### src/rtl/jedro_1_lsu.sv
// jedro_1_lsu - load-store unit for the jedro_1 core.
//
// Runs one load or store at a time over the core data interface
// (req/gnt/rvalid handshake). Accepts an op from the control FSM,
// checks alignment, drives byte enables and lane-replicated write data,
// holds the request until granted, then waits for the response and
// writes sign/zero-extended load data back to the register file.
//
// Ports:
//   clk_i, rstn_i          clock, asynchronous active-low reset
//   ctrl_*                 op handshake from the control FSM, plus
//                          done/misalign/err pulses and faulting address
//   rf_*                   register-file write port (load writeback)
//   data_*                 core data bus (req/gnt/rvalid protocol)
//
// All outputs are registered.
module jedro_1_lsu #(
  parameter int DATA_WIDTH     = 32,
  parameter int ADDR_WIDTH     = 32,
  parameter int REG_ADDR_WIDTH = 5
) (
  input  logic                      clk_i,
  input  logic                      rstn_i,
  input  logic                      ctrl_valid_i,
  output logic                      ctrl_ready_o,
  input  logic                      ctrl_we_i,
  input  logic [1:0]                ctrl_size_i,
  input  logic                      ctrl_unsigned_i,
  input  logic [ADDR_WIDTH-1:0]     ctrl_addr_i,
  input  logic [DATA_WIDTH-1:0]     ctrl_wdata_i,
  input  logic [REG_ADDR_WIDTH-1:0] ctrl_rd_i,
  output logic                      ctrl_done_o,
  output logic                      ctrl_misalign_o,
  output logic                      ctrl_err_o,
  output logic [ADDR_WIDTH-1:0]     ctrl_bad_addr_o,
  output logic                      rf_we_o,
  output logic [REG_ADDR_WIDTH-1:0] rf_addr_o,
  output logic [DATA_WIDTH-1:0]     rf_data_o,
  output logic                      data_req_o,
  input  logic                      data_gnt_i,
  input  logic                      data_rvalid_i,
  output logic                      data_we_o,
  output logic [3:0]                data_be_o,
  output logic [ADDR_WIDTH-1:0]     data_addr_o,
  output logic [DATA_WIDTH-1:0]     data_wdata_o,
  input  logic [DATA_WIDTH-1:0]     data_rdata_i,
  input  logic                      data_err_i
);

  localparam logic [1:0] ST_IDLE = 2'd0;
  localparam logic [1:0] ST_REQ  = 2'd1;
  localparam logic [1:0] ST_WAIT = 2'd2;

  localparam logic [1:0] SZ_BYTE = 2'b00;
  localparam logic [1:0] SZ_HALF = 2'b01;
  localparam logic [1:0] SZ_WORD = 2'b10;

  logic [1:0]                state;
  logic [1:0]                size_q;
  logic                      unsigned_q;
  logic [ADDR_WIDTH-1:0]     addr_q;
  logic [REG_ADDR_WIDTH-1:0] rd_q;

  logic                  legal;
  logic [3:0]            be_next;
  logic [DATA_WIDTH-1:0] wdata_next;
  logic [DATA_WIDTH-1:0] rdata_shifted;
  logic [DATA_WIDTH-1:0] load_ext;

  // Alignment check, byte enables and lane replication for the offered op.
  always_comb begin
    legal      = 1'b0;
    be_next    = 4'b0000;
    wdata_next = ctrl_wdata_i;
    case (ctrl_size_i)
      SZ_BYTE: begin
        legal      = 1'b1;
        be_next    = 4'b0001 << ctrl_addr_i[1:0];
        wdata_next = {4{ctrl_wdata_i[7:0]}};
      end
      SZ_HALF: begin
        legal      = ~ctrl_addr_i[0];
        be_next    = 4'b0011 << {ctrl_addr_i[1], 1'b0};
        wdata_next = {2{ctrl_wdata_i[15:0]}};
      end
      SZ_WORD: begin
        legal      = (ctrl_addr_i[1:0] == 2'b00);
        be_next    = 4'b1111;
        wdata_next = ctrl_wdata_i;
      end
      default: legal = 1'b0;
    endcase
  end

  // Bring the addressed lane down to bit 0, then extend per captured size.
  always_comb begin
    rdata_shifted = data_rdata_i >> {addr_q[1:0], 3'b000};
    case (size_q)
      SZ_BYTE: load_ext = unsigned_q ? {24'b0, rdata_shifted[7:0]}
                                     : {{24{rdata_shifted[7]}}, rdata_shifted[7:0]};
      SZ_HALF: load_ext = unsigned_q ? {16'b0, rdata_shifted[15:0]}
                                     : {{16{rdata_shifted[15]}}, rdata_shifted[15:0]};
      default: load_ext = rdata_shifted;
    endcase
  end

  // Main sequencer. ctrl_ready_o mirrors state==IDLE, so accept is just
  // ctrl_valid_i while idle. Status pulses default low every cycle.
  always_ff @(posedge clk_i or negedge rstn_i) begin
    if (!rstn_i) begin
      state           <= ST_IDLE;
      ctrl_ready_o    <= 1'b1;
      ctrl_done_o     <= 1'b0;
      ctrl_misalign_o <= 1'b0;
      ctrl_err_o      <= 1'b0;
      ctrl_bad_addr_o <= '0;
      rf_we_o         <= 1'b0;
      rf_addr_o       <= '0;
      rf_data_o       <= '0;
      data_req_o      <= 1'b0;
      data_we_o       <= 1'b0;
      data_be_o       <= 4'b0000;
      data_addr_o     <= '0;
      data_wdata_o    <= '0;
      size_q          <= 2'b00;
      unsigned_q      <= 1'b0;
      addr_q          <= '0;
      rd_q            <= '0;
    end else begin
      ctrl_done_o     <= 1'b0;
      ctrl_misalign_o <= 1'b0;
      ctrl_err_o      <= 1'b0;
      rf_we_o         <= 1'b0;
      case (state)
        ST_IDLE: begin
          if (ctrl_valid_i) begin
            if (legal) begin
              state        <= ST_REQ;
              ctrl_ready_o <= 1'b0;
              data_req_o   <= 1'b1;
              data_we_o    <= ctrl_we_i;
              data_be_o    <= be_next;
              data_addr_o  <= {ctrl_addr_i[ADDR_WIDTH-1:2], 2'b00};
              data_wdata_o <= wdata_next;
              size_q       <= ctrl_size_i;
              unsigned_q   <= ctrl_unsigned_i;
              addr_q       <= ctrl_addr_i;
              rd_q         <= ctrl_rd_i;
            end else begin
              ctrl_misalign_o <= 1'b1;
              ctrl_bad_addr_o <= ctrl_addr_i;
            end
          end
        end
        ST_REQ: begin
          if (data_gnt_i) begin
            state      <= ST_WAIT;
            data_req_o <= 1'b0;
          end
        end
        ST_WAIT: begin
          if (data_rvalid_i) begin
            state        <= ST_IDLE;
            ctrl_ready_o <= 1'b1;
            if (data_err_i) begin
              ctrl_err_o      <= 1'b1;
              ctrl_bad_addr_o <= addr_q;
            end else begin
              ctrl_done_o <= 1'b1;
              // x0 is hardwired, so a load to rd=0 retires without a write.
              if (!data_we_o && (rd_q != '0)) begin
                rf_we_o   <= 1'b1;
                rf_addr_o <= rd_q;
                rf_data_o <= load_ext;
              end
            end
          end
        end
        default: begin
          state        <= ST_IDLE;
          ctrl_ready_o <= 1'b1;
          data_req_o   <= 1'b0;
        end
      endcase
    end
  end

endmodule

### config.mk
export PLATFORM = asap7
export DESIGN_NAME = jedro_1_lsu
export DESIGN_NICKNAME = d
export VERILOG_FILES = /design/src/rtl/jedro_1_lsu.sv
export SDC_FILE = /design/constraint.sdc
export NUM_CORES = 1
export LEC_CHECK = 0
export BUFFER_PORTS_ARGS = -buffer_cell BUFx3_ASAP7_75t_R
export CAP_MARGIN = 20
export CORE_MARGIN = 1
export CORE_UTILIZATION = 36
export CORNER = BC
export DETAILED_ROUTE_END_ITERATION = 16
export SLEW_MARGIN = 20
export SYNTH_ARGS = -nofsm -noshare
export SYNTH_HDL_FRONTEND = slang
export SYNTH_SLANG_ARGS = --single-unit
### constraint.sdc
# times in ps, capacitances in fF
create_clock -name clk_i -period 300 [get_ports clk_i]
set_clock_uncertainty 15 [all_clocks]
set_input_delay 15 -clock clk_i [delete_from_list [all_inputs] [get_ports clk_i]]
set_output_delay 15 -clock clk_i [all_outputs]
set_load 3 [all_outputs]
---- Word level (Yosys, flattened, before mapping) ----
Cells that the tools add are included.
storage, ports and cells
  logic and storage cells ................. 87
  latch bits .............................. 0
  bits of input ports ..................... 111
  register bits after elaboration ......... 184
  RAM bits ................................ 0
  ROM bits ................................ 0
  memories ................................ 0
operators by class
  $lt $le $gt $ge ......................... 0
  div/mod/pow operators ................... 0
  $add $sub $neg .......................... 0
  shift operators ......................... 3
  multipliers ............................. 0
  bitwise operators ....................... 4
  eq/ne operators ......................... 11
  mux-type cells .......................... 37
  reductions and logical operators ........ 14
operator list
  cell                 number
  $mux 32              6
  $pmux 32 s2          3
  $shr 32x5->32        1
  $mux 1               19
  $reduce_and 4->1     4
  $ne 2x2->1 const B   6
  $pmux 4 s3           1
  $pmux 1 s3           3
  $logic_not 2->1      4
  $mux 2               4
  $eq 2x1->1 const B   3
  $pmux 2 s3           1
  $reduce_and 5->1     1
  $reduce_bool 5->1    1
  $eq 2x2->1 const B   2
  $not 1->1            4
  $shl 1x2->4 const A  1
  $shl 2x2->4 const A  1
  $reduce_and 3->1     1
  $reduce_bool 2->1    1
  $logic_and 1x1->1    1
  $logic_not 1->1      1

---- Longest topological paths before layout ----
Gate-level depths: netlist of the first run.
  depth in word-level cells ............... 6
  mapped depth ............................ 8

---- Worst setup path after synthesis of the first run ----
No wires, ideal clock.
  kind .................................... register to register
  start ................................... register addr_q[0]
  end ..................................... register rf_data_o[20]
  arrival time ............................ 194.4 ps
  cell stages (with the launch flop) ...... 9
  path slack .............................. 75.1 ps
  period minus slack after synthesis ...... 224.9 ps
  data required time ...................... 269.5 ps
  cell sequence ........................... DFFASRHQNx1 BUFx6f INVx4 OA211x2 OR4x1 OA211x2 BUFx6f BUFx12f AOI22x1
between the ends
  cells in the longest elaborated chain, start to end .. 3
  elaborated cells between the ends (all ways) .. 4
ends and longest elaborated chain
  element                            RTL line  source
  from (decl)                        61        logic [ADDR_WIDTH-1:0] addr_q;
  from (signal assigned)             147       addr_q <= ctrl_addr_i;
  $shr 32x5->32 (*)                  97        rdata_shifted = data_rdata_i >> {addr_q[1:0], 3'b000};
  $mux 32, on equally long branches  101, 99
  $pmux 32 s2 (*)                    98        case (size_q)
  to (signal assigned)               174       rf_data_o <= load_ext;
  to (decl)                          38        output logic [DATA_WIDTH-1:0] rf_data_o,
Every way passes the cells marked *; elsewhere a longest branch is shown, timed or not.
A chain may end at the register's enable or synchronous reset.

---- Final worst setup path of the first run ----
  start ................................... register state[1]
  end ..................................... register addr_q[28]
between the ends
  cells in the longest elaborated chain, start to end .. 2
ends and longest elaborated chain
  element                     RTL line  source
  from (decl)                 58        logic [1:0] state;
  from (signal assigned)      111       state <= ST_IDLE;
  from (signal assigned)      138       state <= ST_REQ;
  from (signal assigned)      157       state <= ST_WAIT;
  $logic_not 2->1             134       case (state)
  $reduce_and 3->1 (no line)  --
Every way passes these cells.

==> qor.yml, run 1 <==
place:
  detailedPlacementHpwl_mm: 2.25
  io_buffers: 252
  place.gp.congestion: 0.559
  placement.setup.worst_slack_ps: 50.9
  placement.cell_area_um2: 149
sta:
  period_utilization_post_route_pct: 91.5
  worst_hold_slack_ps: 1.44
  maxClockFrequency_mhz: 3640
  rsz_0062_raised_after_global_routing: "false"
  slew_headroom_pct: 53.7
  finalHoldViolations: 0
  worst-slew-pin-transition_ps: 148
  final_critical_path_setup_slack_ps: 25.4
  finalSetupTns_ps: 0
  period_minus_slack_ps: 275
  drv_slew: 0
  final-setup-viol-count: 0
synthesis:
  syn-instance-count: 887
  synth_simple_gate_area_share_pct: 14.9
  synth_comb_area_leader: "compound AO/OA/AOI/OAI gates"
  synthesis.area_um2: 120
  synth.yosys.seq_area_share_pct: 48.6
  post_synth_fa_ha_maj_area_fraction_pct: 0
  yosys_warnings: 1
  synth_top_flop_cell: "DFFASRHQNx1_ASAP7_75t_R"
  yosys_register_bits: 154
  synth_xor_xnor_area_share_pct: 0
  syn_avg_cell_area_um2: 0.135
  synth_cell_type_count: 30
  synth_compound_gate_area_share_pct: 24.7
  synth-async-reset-ratio_pct: 100
drt:
  wl_per_cell_um: 1.82
  detail-route-antenna-nets: 0
  detail_route.wirelength_mm: 3.35
  dr.first_iter.drc_count: 292
  post_drt_via_cell_ratio: 5.99
  detailedRoute.firstPassIterationCount: 4
  routed-via-count: 11000
  drc_errors: 0
pwr:
  power_density_mw_per_mm2: 25900
  leakagePower_nw: 102
  ir_worst_vdd_mv: 6.43
flow_run:
  maxCapViolCount: 0
setup_path:
  crit_path_start_kind: "flop"
  cp.arrival_ps: 306
  worst_path_buf_inv: 4
  cp_top_family: "simple AND/OR/NAND/NOR gates"
  critical_path.slowest_cell: "DFFASRHQNx1_ASAP7_75t_R"
  worst_ep_required_time_ps: 332
  largest_fanout_on_the_critical_path: 27
  path_cells: "INVx2 > OR3x1 > NOR2x2 > BUFx3 > AND2x2 > BUFx2 > AO21x1 > BUFx2"
  worst_setup_path_end_kind: "flop"
  critPathKind: "flop to flop"
  critical-path-max-stage-delay_ps: 52
  reg2reg_slack_ps: 25
  critical_path.most_common_cell: "BUFx2_ASAP7_75t_R"
floorplan:
  design.die.area_um2: 411
  row_count: 67
  top_level_pins: 255
  start_util_pct: 36.5
  placeableCoreArea_um2: 329
  die_span_in_x_um: 20.3
  fp.dieH_um: 20.3
grt:
  globalRouteOverflowTotal: 0
  grt_first_pass_wirelength_mm: 4.99
  vias_in_the_first_global_route: 9815
  grt_start_max_net_pins: 42
  globalRouteTotalUtil_pct: 9.49
clocking:
  numClockSinks: 154
  numCtsBuffers: 17
  clock_tree.buffer_depth: 2
  cts_tree: "built"
  insertion_delay_ps: 62
  htree_levels: 4
  cts.root.buffer_cell: "BUFx4_ASAP7_75t_R"
  clock_slew_at_the_register_clock_pins_of_the_worst_setup_and_hold_paths_ps: 15
layout:
  layout.filler_cells: 1752
  finalInstanceArea_um2: 186
  num-nets-final: 1810
  areaGrowthSynthToFinish_pct: 54.9
  final_layout_size_suffix_gt1_share_pct: 55.2
  post-route-util_pct: 56.5
  diodes: 0
min_path:
  min_path_type: "primary input to flop"
status:
  outcome: "finished, final reports clean"
logic make-up after synthesis:
| family | Yosys count |
|---|---|
| buffers and inverters | 253 |
| AND/OR/NAND/NOR | 202 |
| AO/OA/AOI/OAI | 276 |
| other | 2 |
| flip-flops | 154 |
cells in the final DEF (no fill, tap or decap), types with 7 or more instances in the layout:
master,instances
TIEHIx1_ASAP7_75t_R,154
OR2x2_ASAP7_75t_R,16
BUFx3_ASAP7_75t_R,268
OA211x2_ASAP7_75t_R,65
AOI21x1_ASAP7_75t_R,50
AO22x1_ASAP7_75t_R,7
NAND2x1_ASAP7_75t_R,87
OR3x1_ASAP7_75t_R,13
BUFx2_ASAP7_75t_R,451
NOR2x1_ASAP7_75t_R,7
INVx1_ASAP7_75t_R,164
OA21x2_ASAP7_75t_R,31
AND2x2_ASAP7_75t_R,70
DFFASRHQNx1_ASAP7_75t_R,154
BUFx10_ASAP7_75t_R,16
AO21x1_ASAP7_75t_R,98
AOI22x1_ASAP7_75t_R,23
cell usage after synthesis (2+ instances only):
library cell | count | area (µm²)
OR2x2_ASAP7_75t_R | 16 | 1.40
BUFx3_ASAP7_75t_R | 3 | 0.262
BUFx2_ASAP7_75t_R | 80 | 5.83
BUFx6f_ASAP7_75t_R | 2 | 0.292
INVx2_ASAP7_75t_R | 2 | 0.117
AOI21x1_ASAP7_75t_R | 50 | 5.83
AO22x1_ASAP7_75t_R | 7 | 0.919
OR3x1_ASAP7_75t_R | 13 | 1.14
INVx1_ASAP7_75t_R | 164 | 7.17
OA211x2_ASAP7_75t_R | 65 | 7.58
AO21x1_ASAP7_75t_R | 98 | 8.57
AND2x2_ASAP7_75t_R | 70 | 6.12
OA21x2_ASAP7_75t_R | 31 | 3.16
NOR2x1_ASAP7_75t_R | 8 | 0.700
AOI22x1_ASAP7_75t_R | 23 | 3.35
NAND2x1_ASAP7_75t_R | 88 | 7.70
DFFASRHQNx1_ASAP7_75t_R | 154 | 58.4
repair_timing:
action	4_1_cts	5_1_grt
gates resized for setup	0	0
hold endpoints to repair	188	97
hold buffers	282	169
setup buffers	0	0
power by group:
| group | switching (W) | internal, W | leakage (nW) |
|---|---|---|---|
| Clock | 0.000300 | 0.000386 | 4.19 |
| Sequential | 0.000257 | 0.00132 | 18.3 |
| Combinational | 0.00124 | 0.00130 | 79.8 |
stage by stage:
step,instances,total power [W]
after floorplan,1041,0.00308
after global placement,1363,0.00375
after detailed placement,1363,0.00376
after CTS,1673,0.00471
after global routing,1842,0.00498
final,1842,0.00481
final cells by class:
cell class / count / area, µm² / area share, %
clock inverter: 7 / 0.539 / 0.290
multi-input combinational: 478 / 47.7 / 25.6
inverter: 167 / 7.38 / 3.97
clock buffer: 21 / 4.07 / 2.19
sequential: 154 / 58.4 / 31.4
tap: 134 / 3.91 / 2.10
timing repair buffer: 725 / 57.2 / 30.8
tie: 156 / 6.82 / 3.67
path summary, 6_finish.rpt:
kind / from / endpoint / cells after the start
max: state[1]$_DFFE_PN0P_ / addr_q[28]$_DFFE_PN0P_ / 8
min: ctrl_wdata_i[7] / data_wdata_o[23]$_DFFE_PN0P_ / 7
max reg2reg: state[1]$_DFFE_PN0P_ / addr_q[28]$_DFFE_PN0P_ / 8
min reg2reg: rf_data_o[13]$_DFFE_PN0P_ / rf_data_o[13]$_DFFE_PN0P_ / 1
max in group asynchronous: rstn_i / ctrl_ready_o$_DFFE_PN1P_ / 5
min in group asynchronous: rstn_i / rf_data_o[8]$_DFFE_PN0P_ / 5
layer usage:
layer	global-route usage (%)	wire length, µm	up-vias
M6	0	0	0
M3	19.5	1690	714
M1	-	-	4278
M7	0	0	-
M4	3.88	342	157
M5	2.53	132	0
M2	20.5	1190	5885
state kept, by name (all words and copies together), names as in the netlist, 2 cells and up:
signal and flops:
state 2, rf_data_o 32, size_q 2, data_wdata_o 32
data_be_o 4, ctrl_bad_addr_o 32, rd_q 5, rf_addr_o 5
addr_q 32
worst reg2reg max path, stage delays in order, from the launching register on:
cell	delay, ps
DFFASRHQNx1_ASAP7_75t_R	52
INVx2_ASAP7_75t_R	21
OR3x1_ASAP7_75t_R	35
NOR2x2_ASAP7_75t_R	29
BUFx3_ASAP7_75t_R	38
AND2x2_ASAP7_75t_R	33
BUFx2_ASAP7_75t_R	13
AO21x1_ASAP7_75t_R	10
BUFx2_ASAP7_75t_R	13
Note: power is estimated with default switching activity, not from simulation.
==> run 2, diff against run 1 <==
CORE_ASPECT_RATIO = 1.25   (was unset)
==> qor.yml, run 2 (synthesis gave the netlist of run 1 again) <==
floorplan:
  start_util_pct: 36.4
  fp.dieH_um: 22.4
  design.die.area_um2: 411
  placeableCoreArea_um2: 330
  row_count: 75
  top_level_pins: 255
  die_span_in_x_um: 18.3
sta:
  final-setup-viol-count: 0
  worst_hold_slack_ps: 2.13
  maxClockFrequency_mhz: 3640
  finalHoldViolations: 0
  drv_slew: 0
  rsz_0062_raised_after_global_routing: "false"
  slew_headroom_pct: 61.0
  period_utilization_post_route_pct: 91.5
  period_minus_slack_ps: 275
  worst-slew-pin-transition_ps: 125
  finalSetupTns_ps: 0
setup_path:
  largest_fanout_on_the_critical_path: 19
  worst_setup_path_end_kind: "flop"
  cp_top_family: "compound AO/OA/AOI/OAI gates"
  path_cells: "INVx4 > OA211x2 > OR4x1 > OA211x2 > AOI22x1 > BUFx2"
  worst_path_buf_inv: 2
  critPathKind: "flop to flop"
  worst_ep_required_time_ps: 334
  critical-path-max-stage-delay_ps: 58
  cp.arrival_ps: 309
  crit_path_start_kind: "flop"
  critical_path.most_common_cell: "OA211x2_ASAP7_75t_R"
  critical_path.slowest_cell: "DFFASRHQNx1_ASAP7_75t_R"
place:
  io_buffers: 252
  dp_cells: 1381
  placement.cell_area_um2: 149
  detailedPlacementHpwl_mm: 2.27
  place.gp.congestion: 0.559
drt:
  post_drt_via_cell_ratio: 5.91
  drc_errors: 0
  dr.first_iter.drc_count: 173
  routed-via-count: 11300
  detail-route-antenna-nets: 0
  detailedRoute.firstPassIterationCount: 4
  wl_per_cell_um: 1.80
  detail_route.wirelength_mm: 3.42
clocking:
  htree_levels: 4
  clock_slew_at_the_register_clock_pins_of_the_worst_setup_and_hold_paths_ps: 13
  clock_tree.buffer_depth: 2
  cts.root.buffer_cell: "BUFx4_ASAP7_75t_R"
  cts_tree: "built"
  numCtsBuffers: 17
  post_cts.resized_instances: 0
  post-cts-setup-buffer-count: 0
  insertion_delay_ps: 64
  numClockSinks: 154
pwr:
  report.power.total_w: 0.00489
  power_density_mw_per_mm2: 25700
  ir_worst_vdd_mv: 11.2
  leakagePower_nw: 105
grt:
  grt_first_pass_wirelength_mm: 5.00
  vias_in_the_first_global_route: 9900
  globalRouteTotalUtil_pct: 9.47
  grt_start_max_net_pins: 42
  globalRouteOverflowTotal: 0
layout:
  post_layout_nonfiller_instances: 1904
  areaGrowthSynthToFinish_pct: 58.3
  diodes: 0
  num-nets-final: 1852
  final_layout_size_suffix_gt1_share_pct: 56.3
  layout_commonest_cell: "BUFx2_ASAP7_75t_R"
  finalInstanceArea_um2: 190
  highest_count_cells_in_the_layout_ignoring_fill_and_taps: "494 x BUFx2_ASAP7_75t_R, 269 x BUFx3_ASAP7_75t_R, 164 x INVx1_ASAP7_75t_R"
min_path:
  min_path_type: "primary input to flop"
flow_run:
  maxCapViolCount: 0
status:
  outcome: "finished, final reports clean"
[run 2: cell types whose count changed in the layout (fill, tap and decap cells not counted)]
| cell | delta |
|---|---|
| BUFx6f_ASAP7_75t_R | +1 |
| INVx5_ASAP7_75t_R | +1 |
| BUFx12_ASAP7_75t_R | +2 |
| BUFx2_ASAP7_75t_R | +43 |
| INVx3_ASAP7_75t_R | -3 |
| INVx4_ASAP7_75t_R | +3 |
| BUFx3_ASAP7_75t_R | +1 |
| BUFx8_ASAP7_75t_R | -2 |
[run 2: worst min-delay path, delay by kind of cell]
kind | cells | cell delay [ps]
compound gates | 2 | 33
buf+inv | 2 | 23
simple gates | 1 | 20
[run 2: repair_timing]
| action | 4_1_cts | 5_1_grt |
|---|---|---|
| hold endpoints to repair | 302 | 104 |
| setup endpoints to repair | 0 | 0 |
| hold buffers | 285 | 206 |
[run 2: cell type report]
| class | instances | area [µm²] |
|---|---|---|
| fill | 1722 | 140 |
| timing repair buffer | 767 | 60.3 |
| sequential | 154 | 58.4 |
| multi-input combinational | 478 | 47.7 |
| inverter | 167 | 7.38 |
| tie | 156 | 6.82 |
| clock buffer | 24 | 4.40 |
| tap | 150 | 4.37 |
| clock inverter | 8 | 0.685 |
[run 2: stage by stage]
step,util (%),setup slack [ps]
2_1_floorplan,-,75.1
3_3_place_gp,45.2,51.3
3_5_place_dp,45.2,48.1
4_1_cts,53.0,31.6
5_1_grt,57.6,18.7
6_report,57.6,25.4
[run 2: where the power goes]
group / internal, W / switching [W] / leakage (nW)
Combinational: 0.00133 / 0.00125 / 81.9
Clock: 0.000418 / 0.000317 / 4.60
Sequential: 0.00132 / 0.000256 / 18.3
[run 2: final timing paths]
check | startpoint | end | slack, ps | depth (start not counted)
setup reg to reg | addr_q[0]$_DFFE_PN0P_ | rf_data_o[27]$_DFFE_PN0P_ | 25 | 6
max in group asynchronous | rstn_i | rf_addr_o[3]$_DFFE_PN0P_ | 180 | 7
min in group asynchronous | rstn_i | addr_q[21]$_DFFE_PN0P_ | 11 | 6
hold / removal | ctrl_addr_i[0] | data_req_o$_DFFE_PN0P_ | 2 | 5
hold reg to reg | rf_data_o[10]$_DFFE_PN0P_ | rf_data_o[10]$_DFFE_PN0P_ | 24 | 1
setup / recovery | addr_q[0]$_DFFE_PN0P_ | rf_data_o[27]$_DFFE_PN0P_ | 25 | 6
[run 2: per-layer routing]
metal	track usage [%]	wire length (µm)
M7	0	0
M6	0	0
M5	3.13	127
M4	3.44	281
M3	20.3	1840
M2	19.3	1180
==> run 3, diff against run 2 <==
GPL_TIMING_DRIVEN = 0   (was unset)
==> qor.yml, run 3 (synthesis gave the netlist of run 1 again) <==
drt:
  drc_errors: 0
  detail-route-antenna-nets: 0
  post_drt_via_cell_ratio: 5.96
  routed-via-count: 11600
  wl_per_cell_um: 1.87
  detail_route.wirelength_mm: 3.63
  dr.first_iter.drc_count: 188
  detailedRoute.firstPassIterationCount: 4
flow_run:
  maxCapViolCount: 0
setup_path:
  r2r.worst_path.cells: 9
  critPathKind: "flop to flop"
  cp.arrival_ps: 299
  worst_setup_path_end_kind: "flop"
  worst_ep_required_time_ps: 333
  crit_path_start_kind: "flop"
  largest_fanout_on_the_critical_path: 10
floorplan:
  placeableCoreArea_um2: 330
  die_span_in_x_um: 18.3
  start_util_pct: 36.4
  row_count: 75
  fp.dieH_um: 22.4
  top_level_pins: 255
  design.die.area_um2: 411
layout:
  layout_commonest_cell: "BUFx2_ASAP7_75t_R"
  num-nets-final: 1894
  highest_count_cells_in_the_layout_ignoring_fill_and_taps: "551 x BUFx2_ASAP7_75t_R, 253 x BUFx3_ASAP7_75t_R, 164 x INVx1_ASAP7_75t_R"
  layout.filler_cells: 1807
  regArea_um2: 58.4
  multi_input_gate_area_um2: 47.6
  diodes: 0
  final_layout_size_suffix_gt1_share_pct: 57.2
  areaGrowthSynthToFinish_pct: 60.9
pwr:
  ir_worst_vdd_mv: 11.6
  report.power.total_w: 0.00501
  leakagePower_nw: 107
  power_density_mw_per_mm2: 25900
clocking:
  clock_slew_at_the_register_clock_pins_of_the_worst_setup_and_hold_paths_ps: 13
  hold_buffers: 297
  insertion_delay_ps: 63
  cts.root.buffer_cell: "BUFx4_ASAP7_75t_R"
  cts_tree: "built"
  htree_levels: 4
  post-cts-setup-buffer-count: 0
  numClockSinks: 154
  clock_tree.buffer_depth: 2
  post_cts.resized_instances: 0
  numCtsBuffers: 17
sta:
  drv_slew: 0
  worst_hold_slack_ps: 1.08
  period_utilization_post_route_pct: 88.7
  rsz_0062_raised_after_global_routing: "false"
  finalSetupTns_ps: 0
  maxClockFrequency_mhz: 3760
  period_minus_slack_ps: 266
  worst-slew-pin-transition_ps: 160
  finalHoldViolations: 0
  final-setup-viol-count: 0
  slew_headroom_pct: 49.9
min_path:
  worst_hold_path.num_cells: 7
  min_path_type: "primary input to flop"
grt:
  globalRouteTotalUtil_pct: 10.1
  grt_start_max_net_pins: 60
  vias_in_the_first_global_route: 10200
  globalRouteOverflowTotal: 0
  grt_first_pass_wirelength_mm: 5.29
place:
  io_buffers: 251
  detailedPlacementHpwl_mm: 2.50
  place.gp.congestion: 0.564
status:
  outcome: "finished, final reports clean"
==> run 3: cell types whose count changed in the layout (fill, tap and decap cells not counted) <==
cell / change
NOR2x2_ASAP7_75t_R: -1
BUFx3_ASAP7_75t_R: -16
BUFx6f_ASAP7_75t_R: -5
BUFx12f_ASAP7_75t_R: +1
NAND2x1_ASAP7_75t_R: +1
BUFx4_ASAP7_75t_R: +1
BUFx12_ASAP7_75t_R: +1
NAND2x2_ASAP7_75t_R: -1
NOR2x1_ASAP7_75t_R: +1
BUFx16f_ASAP7_75t_R: +2
BUFx2_ASAP7_75t_R: +57
==> run 3: worst paths after layout <==
path | startpoint | endpoint | slack (ps)
worst max-delay path | state[1]$_DFFE_PN0P_ | addr_q[30]$_DFFE_PN0P_ | 34
worst min-delay path | data_rdata_i[18] | rf_data_o[10]$_DFFE_PN0P_ | 1
worst max register to register | state[1]$_DFFE_PN0P_ | addr_q[30]$_DFFE_PN0P_ | 34
worst min register to register | rf_data_o[14]$_DFFE_PN0P_ | rf_data_o[14]$_DFFE_PN0P_ | 23
max in group asynchronous | rstn_i | ctrl_ready_o$_DFFE_PN1P_ | 142
min in group asynchronous | rstn_i | data_wdata_o[12]$_DFFE_PN0P_ | 12
==> run 3: final cells by class <==
class	count	area share, %
inverter	167	3.82
clock inverter	8	0.355
buffer	86	3.44
timing repair buffer	723	29.4
clock buffer	23	2.32
tie	156	3.53
sequential	154	30.2
tap	150	2.26
multi-input combinational	478	24.6
==> run 3: critical path, cell delays in order (launching register included) <==
cell	delay (ps)
DFFASRHQNx1_ASAP7_75t_R	54
INVx2_ASAP7_75t_R	20
OR3x1_ASAP7_75t_R	33
NOR2x1_ASAP7_75t_R	16
BUFx2_ASAP7_75t_R	25
BUFx2_ASAP7_75t_R	29
AND2x2_ASAP7_75t_R	20
BUFx2_ASAP7_75t_R	12
AO21x1_ASAP7_75t_R	10
BUFx2_ASAP7_75t_R	13
==> run 3: through the flow <==
| step | area (µm²) | std cells | utilization, % | setup WS, ps |
|---|---|---|---|---|
| finish | 193 | 1945 | 58.5 | 34.0 |
| global route | 193 | 1945 | 58.5 | 25.9 |
| CTS | 181 | 1772 | 54.7 | 37.8 |
| detailed placement | 154 | 1444 | 46.6 | 57.9 |
| global placement | 153 | 1442 | 46.4 | 58.7 |
| floorplan | 127 | 1041 | - | 75.1 |
==> run 3: power by group <==
| part | total [W] | internal [W] | leakage (nW) | switching [W] |
|---|---|---|---|---|
| Clock | 0.000747 | 0.000431 | 4.75 | 0.000316 |
| Sequential | 0.00158 | 0.00132 | 18.3 | 0.000252 |
| Combinational | 0.00269 | 0.00140 | 84.1 | 0.00129 |
==> run 3: metal layers <==
metal / vias to the layer above / global-route usage, % / wire (µm)
M7: - / 0 / 0
M6: 0 / 0 / 0
M5: 2 / 3.03 / 134
M4: 158 / 3.29 / 311
M3: 720 / 21.7 / 1910
M2: 6259 / 21.3 / 1280
M1: 4449 / - / -
